==> src/rtl/fifo_regs_flags.sv <==
// Single-clock register-array FIFO with fill level,
// almost-full/almost-empty flags and sticky error flags.
module fifo_regs_flags #(
   parameter int g_WIDTH    = 8,
   parameter int g_DEPTH    = 32,
   parameter int g_AF_LEVEL = 28,
   parameter int g_AE_LEVEL = 4,
   parameter int g_REG_OUT  = 0
) (
   input  logic                         i_clk,
   input  logic                         i_rst_n,
   input  logic                         i_wr_en,
   input  logic [g_WIDTH-1:0]           i_wr_data,
   output logic                         o_full,
   output logic                         o_af,
   input  logic                         i_rd_en,
   output logic [g_WIDTH-1:0]           o_rd_data,
   output logic                         o_rd_valid,
   output logic                         o_empty,
   output logic                         o_ae,
   output logic [$clog2(g_DEPTH+1)-1:0] o_count,
   input  logic                         i_clr_err,
   output logic                         o_wr_ovf,
   output logic                         o_rd_udf
);

   localparam int c_IW = $clog2(g_DEPTH);
   localparam int c_CW = $clog2(g_DEPTH + 1);
   localparam logic [c_IW-1:0] c_LAST  = c_IW'(g_DEPTH - 1);
   localparam logic [c_IW-1:0] c_ONE_I = c_IW'(1);
   localparam logic [c_CW-1:0] c_ONE_C = c_CW'(1);
   localparam logic [c_CW-1:0] c_FULL  = c_CW'(g_DEPTH);
   localparam logic [c_CW-1:0] c_AF    = c_CW'(g_AF_LEVEL);
   localparam logic [c_CW-1:0] c_AE    = c_CW'(g_AE_LEVEL);

   if (g_WIDTH < 1 || g_DEPTH < 2 ||
       g_AF_LEVEL < 1 || g_AF_LEVEL > g_DEPTH ||
       g_AE_LEVEL < 0 || g_AE_LEVEL > g_DEPTH - 1 ||
       (g_REG_OUT != 0 && g_REG_OUT != 1)) begin : g_bad_param
      $error("fifo_regs_flags: parameter out of range");
   end

   logic [g_WIDTH-1:0] r_mem [g_DEPTH];
   logic [c_IW-1:0]    r_wr_idx;
   logic [c_IW-1:0]    r_rd_idx;
   logic [c_CW-1:0]    r_count;
   logic               r_wr_ovf;
   logic               r_rd_udf;
   logic               w_full;
   logic               w_empty;
   logic               w_wr_acc;
   logic               w_rd_acc;
   logic [g_WIDTH-1:0] w_rd_word;

   // Flags decode the count register; accepts use start-of-cycle flags
   always_comb begin
      w_full    = (r_count == c_FULL);
      w_empty   = (r_count == '0);
      w_wr_acc  = i_wr_en && !w_full;
      w_rd_acc  = i_rd_en && !w_empty;
      w_rd_word = r_mem[r_rd_idx];
   end

   // Storage is deliberately left unreset
   always_ff @(posedge i_clk) begin
      if (w_wr_acc) r_mem[r_wr_idx] <= i_wr_data;
   end

   // Pointers wrap at g_DEPTH-1 so any depth works
   always_ff @(posedge i_clk or negedge i_rst_n) begin
      if (!i_rst_n) begin
         r_wr_idx <= '0;
         r_rd_idx <= '0;
      end else begin
         if (w_wr_acc)
            r_wr_idx <= (r_wr_idx == c_LAST) ? '0 : r_wr_idx + c_ONE_I;
         if (w_rd_acc)
            r_rd_idx <= (r_rd_idx == c_LAST) ? '0 : r_rd_idx + c_ONE_I;
      end
   end

   // Fill level moves only on accepted operations
   always_ff @(posedge i_clk or negedge i_rst_n) begin
      if (!i_rst_n) begin
         r_count <= '0;
      end else if (w_wr_acc && !w_rd_acc) begin
         r_count <= r_count + c_ONE_C;
      end else if (w_rd_acc && !w_wr_acc) begin
         r_count <= r_count - c_ONE_C;
      end
   end

   // Sticky errors; a new error in the clear cycle wins
   always_ff @(posedge i_clk or negedge i_rst_n) begin
      if (!i_rst_n) begin
         r_wr_ovf <= 1'b0;
         r_rd_udf <= 1'b0;
      end else begin
         if (i_wr_en && w_full)       r_wr_ovf <= 1'b1;
         else if (i_clr_err)          r_wr_ovf <= 1'b0;
         if (i_rd_en && w_empty)      r_rd_udf <= 1'b1;
         else if (i_clr_err)          r_rd_udf <= 1'b0;
      end
   end

   if (g_REG_OUT != 0) begin : g_reg_out
      logic [g_WIDTH-1:0] r_rd_data;
      logic               r_rd_valid;

      // Registered read: one-cycle valid strobe, data held otherwise
      always_ff @(posedge i_clk or negedge i_rst_n) begin
         if (!i_rst_n) begin
            r_rd_data  <= '0;
            r_rd_valid <= 1'b0;
         end else begin
            r_rd_valid <= w_rd_acc;
            if (w_rd_acc) r_rd_data <= w_rd_word;
         end
      end

      assign o_rd_data  = r_rd_data;
      assign o_rd_valid = r_rd_valid;
   end else begin : g_show_ahead
      assign o_rd_data  = w_rd_word;
      assign o_rd_valid = !w_empty;
   end

   assign o_full   = w_full;
   assign o_empty  = w_empty;
   assign o_af     = (r_count >= c_AF);
   assign o_ae     = (r_count <= c_AE);
   assign o_count  = r_count;
   assign o_wr_ovf = r_wr_ovf;
   assign o_rd_udf = r_rd_udf;

endmodule
==> config.mk <==
export PLATFORM = asap7
export DESIGN_NAME = fifo_regs_flags
export DESIGN_NICKNAME = d
export VERILOG_FILES = /design/src/rtl/fifo_regs_flags.sv
export SDC_FILE = /design/constraint.sdc
export NUM_CORES = 1
export LEC_CHECK = 0
export BUFFER_PORTS_ARGS = -buffer_cell BUFx2_ASAP7_75t_R
export CAP_MARGIN = 0
export CORE_MARGIN = 0.75
export CORE_UTILIZATION = 55
export CORNER = WC
export CTS_CLUSTER_SIZE = 30
export DETAILED_ROUTE_END_ITERATION = 8
export GPL_TIMING_DRIVEN = 0
export PLACE_DENSITY = 0.76
export SKIP_LAST_GASP = 1
export SLEW_MARGIN = 15
export SYNTH_ARGS = -nofsm -noshare
export SYNTH_HDL_FRONTEND = slang
export SYNTH_SLANG_ARGS = --single-unit
export TNS_END_PERCENT = 20
==> constraint.sdc <==
# times in ps, capacitances in fF
create_clock -name i_clk -period 1480 [get_ports i_clk]
set_clock_uncertainty 5 [all_clocks]
set_input_delay 222 -clock i_clk [delete_from_list [all_inputs] [get_ports i_clk]]
set_output_delay 222 -clock i_clk [all_outputs]
set_load 0.5 [all_outputs]
==> metrics <==
routed wl M3 2010 um; GP Congestion 0.597; Iter 0 DRT Violations 283; final net count 1574; DR WL M4 474 um; fmax 1.16 GHz; HP Class reg2reg; Port Buf Inserts 32; largest net degree at the start of global routing 19; synth warn 1; fin crit period 864 ps; commonest cells after routing, fill and taps aside 257 x AO21x1, 256 x DFFHQNx1, 213 x NOR2x1, 118 x NAND2x1, 102 x BUFx2; Total GRT Usage 12.4%; crit path kind reg2out; total number of vias 13300; post-route setup TNS 0 ps; share of cells above drive strength 1 29.7%; status complete, no violations; cts bufs inserted 36; row count 68; Yosys reg bits 274; MaxCap Viol Count 0; pwr dens 4790 nW/um^2; total clock sinks 274; CP endpoint kind primary output; Clock transition at path regs 22 ps; Routed WL per cell 2.45 um; CP required 1253 ps; WL M2 1650 um; CTS tree built; Worst-Skew Late Latency 135 ps; first-pass GRT wire length 6380 um; vias per cell 7.72; Post-Syn Instances 1473; normalized max-slew margin 46.8%; Setup Buffers After CTS 0; Slew Limit Fails 0; DIE HEIGHT 20.2 um; worst IR drop on VDD 1.18 mV; DRT antenna net count 0; startpoint types register; final hold vios 0; Hold Buf Count CTS 0; CP max FO 10; root buf cell BUFx4; R2R setup slack 872 ps; vias in the first global route 11600; final WL 4230 um; Die W 20.2 um; Synth cell types 37; post-synthesis average cell area 0.130 sq um; Arr. time, crit path 637 ps; RSZ-0062 raised after global routing false; ys async rst share 6.57%; deepest clock path buffer count 3; Die ar. 407 sq um; post-CTS resize count 0; final setup fails 0; DRC violations left 0; final worst path period share 58.4%; area growth from synthesis to layout 8.57%; Util after Layout 60.8%; drt first pass iters 3; top_reg_cell synth DFFHQNx1; HPWL Detailed 3000 um; Initial Util 56.0%; H-tree depth 2; Ant. Diodes 0; Seq/Total Area, Yosys 42.5%; P_leak 2420 nW; most common cell after layout, fill and taps aside AO21x1; total grt overflow 0; core area 342 sq um; Synth Cell Area 192 sq um; I/O pin cnt 34; worst slew pin tran 170 ps
-- layer usage --
layer / part of all wire, % / track usage, %
M2: 39 / 30.9
M3: 48 / 24.8
M4: 11 / 2.59
M5: 2.2 / 2.19
M6: 0 / 0
M7: 0 / 0
-- final timing paths --
| path | from | endpoint | cells past startpoint |
|---|---|---|---|
| max | r_rd_idx[0] | o_rd_data[1] | 7 |
| min reg2reg | o_wr_ovf | o_wr_ovf | 1 |
| min in group asynchronous | i_rst_n | o_count[3] | 1 |
| min | o_wr_ovf | o_wr_ovf | 1 |
| max reg2reg | o_count[0] | o_count[4] | 9 |
| max in group asynchronous | i_rst_n | r_rd_idx[4] | 1 |
-- cell usage after synthesis (12+ instances only) --
cell	instances	area share, %
AND2x2	74	3.4
AND3x1	36	1.6
AND4x1	16	0.85
AO21x1	257	12
AO21x2	19	1.0
AOI22x1	30	2.3
BUFx2	61	2.3
BUFx3	37	1.7
BUFx4f	12	0.73
BUFx6f	26	2.0
DFFASRHQNx1	18	3.6
DFFHQNx1	256	39
INVx1	87	2.0
NAND2x1	118	5.4
NOR2x1	213	9.7
OA211x2	64	3.9
OA21x2	49	2.6
OR3x1	44	2.0
XNOR2x2	12	1.0
-- power breakdown --
part,internal [mW],switching (mW)
Sequential,0.333,0.0652
Combinational,0.245,0.199
Clock,0.0904,0.0620
Total,0.668,0.326
-- cell families (layout without fill, tap and decap cells) --
kind of cell,count (synthesis),in the layout,share of synthesized area (%)
compound gates,437,437,22.8
simple gates,516,516,23.9
fa+ha+maj,1,1,0.107
other cells,1,18,0.0228
flops,274,274,42.5
buf+inv,231,327,9.51
xor+xnor,13,13,1.09
-- through the flow --
step,cell area [sq um],setup WS [ps],power (mW),instances,hold slack [ps]
after CTS,208,618,0.993,1722,80.1
after detailed placement,199,766,0.843,1658,78.0
after global routing,208,601,1.03,1722,83.4
after floorplan,192,854,0.772,1490,73.8
after global placement,199,768,0.839,1658,77.9
final,208,616,0.996,1722,80.4
-- sequential cells by signal (all words and copies together), names as in the netlist --
register	flops
o_wr_ovf	1
r_rd_idx	5
r_wr_idx	5
o_count	6
o_rd_udf	1
r_mem	256
-- final cells by class --
cell class	instances	area (sq um)
plain buffers	141	14.2
clock buffers	63	9.30
clock inverters	1	0.0729
fillers	1797	134
inverters	90	4.04
multi-input cells	967	91.8
flip-flops and latches	274	81.5
well taps	136	3.97
tie cells	18	0.787
repair buffers	32	2.33
-- worst max-delay path: stages, from the launching register on --
cell and delay [ps]:
DFFASRHQNx1 109, BUFx2 66, BUFx2 61, OA211x2 57, OR3x1 51, AO33x2 67, OR3x1 52, BUFx2 33
Power figures use the tool's default switching activity.
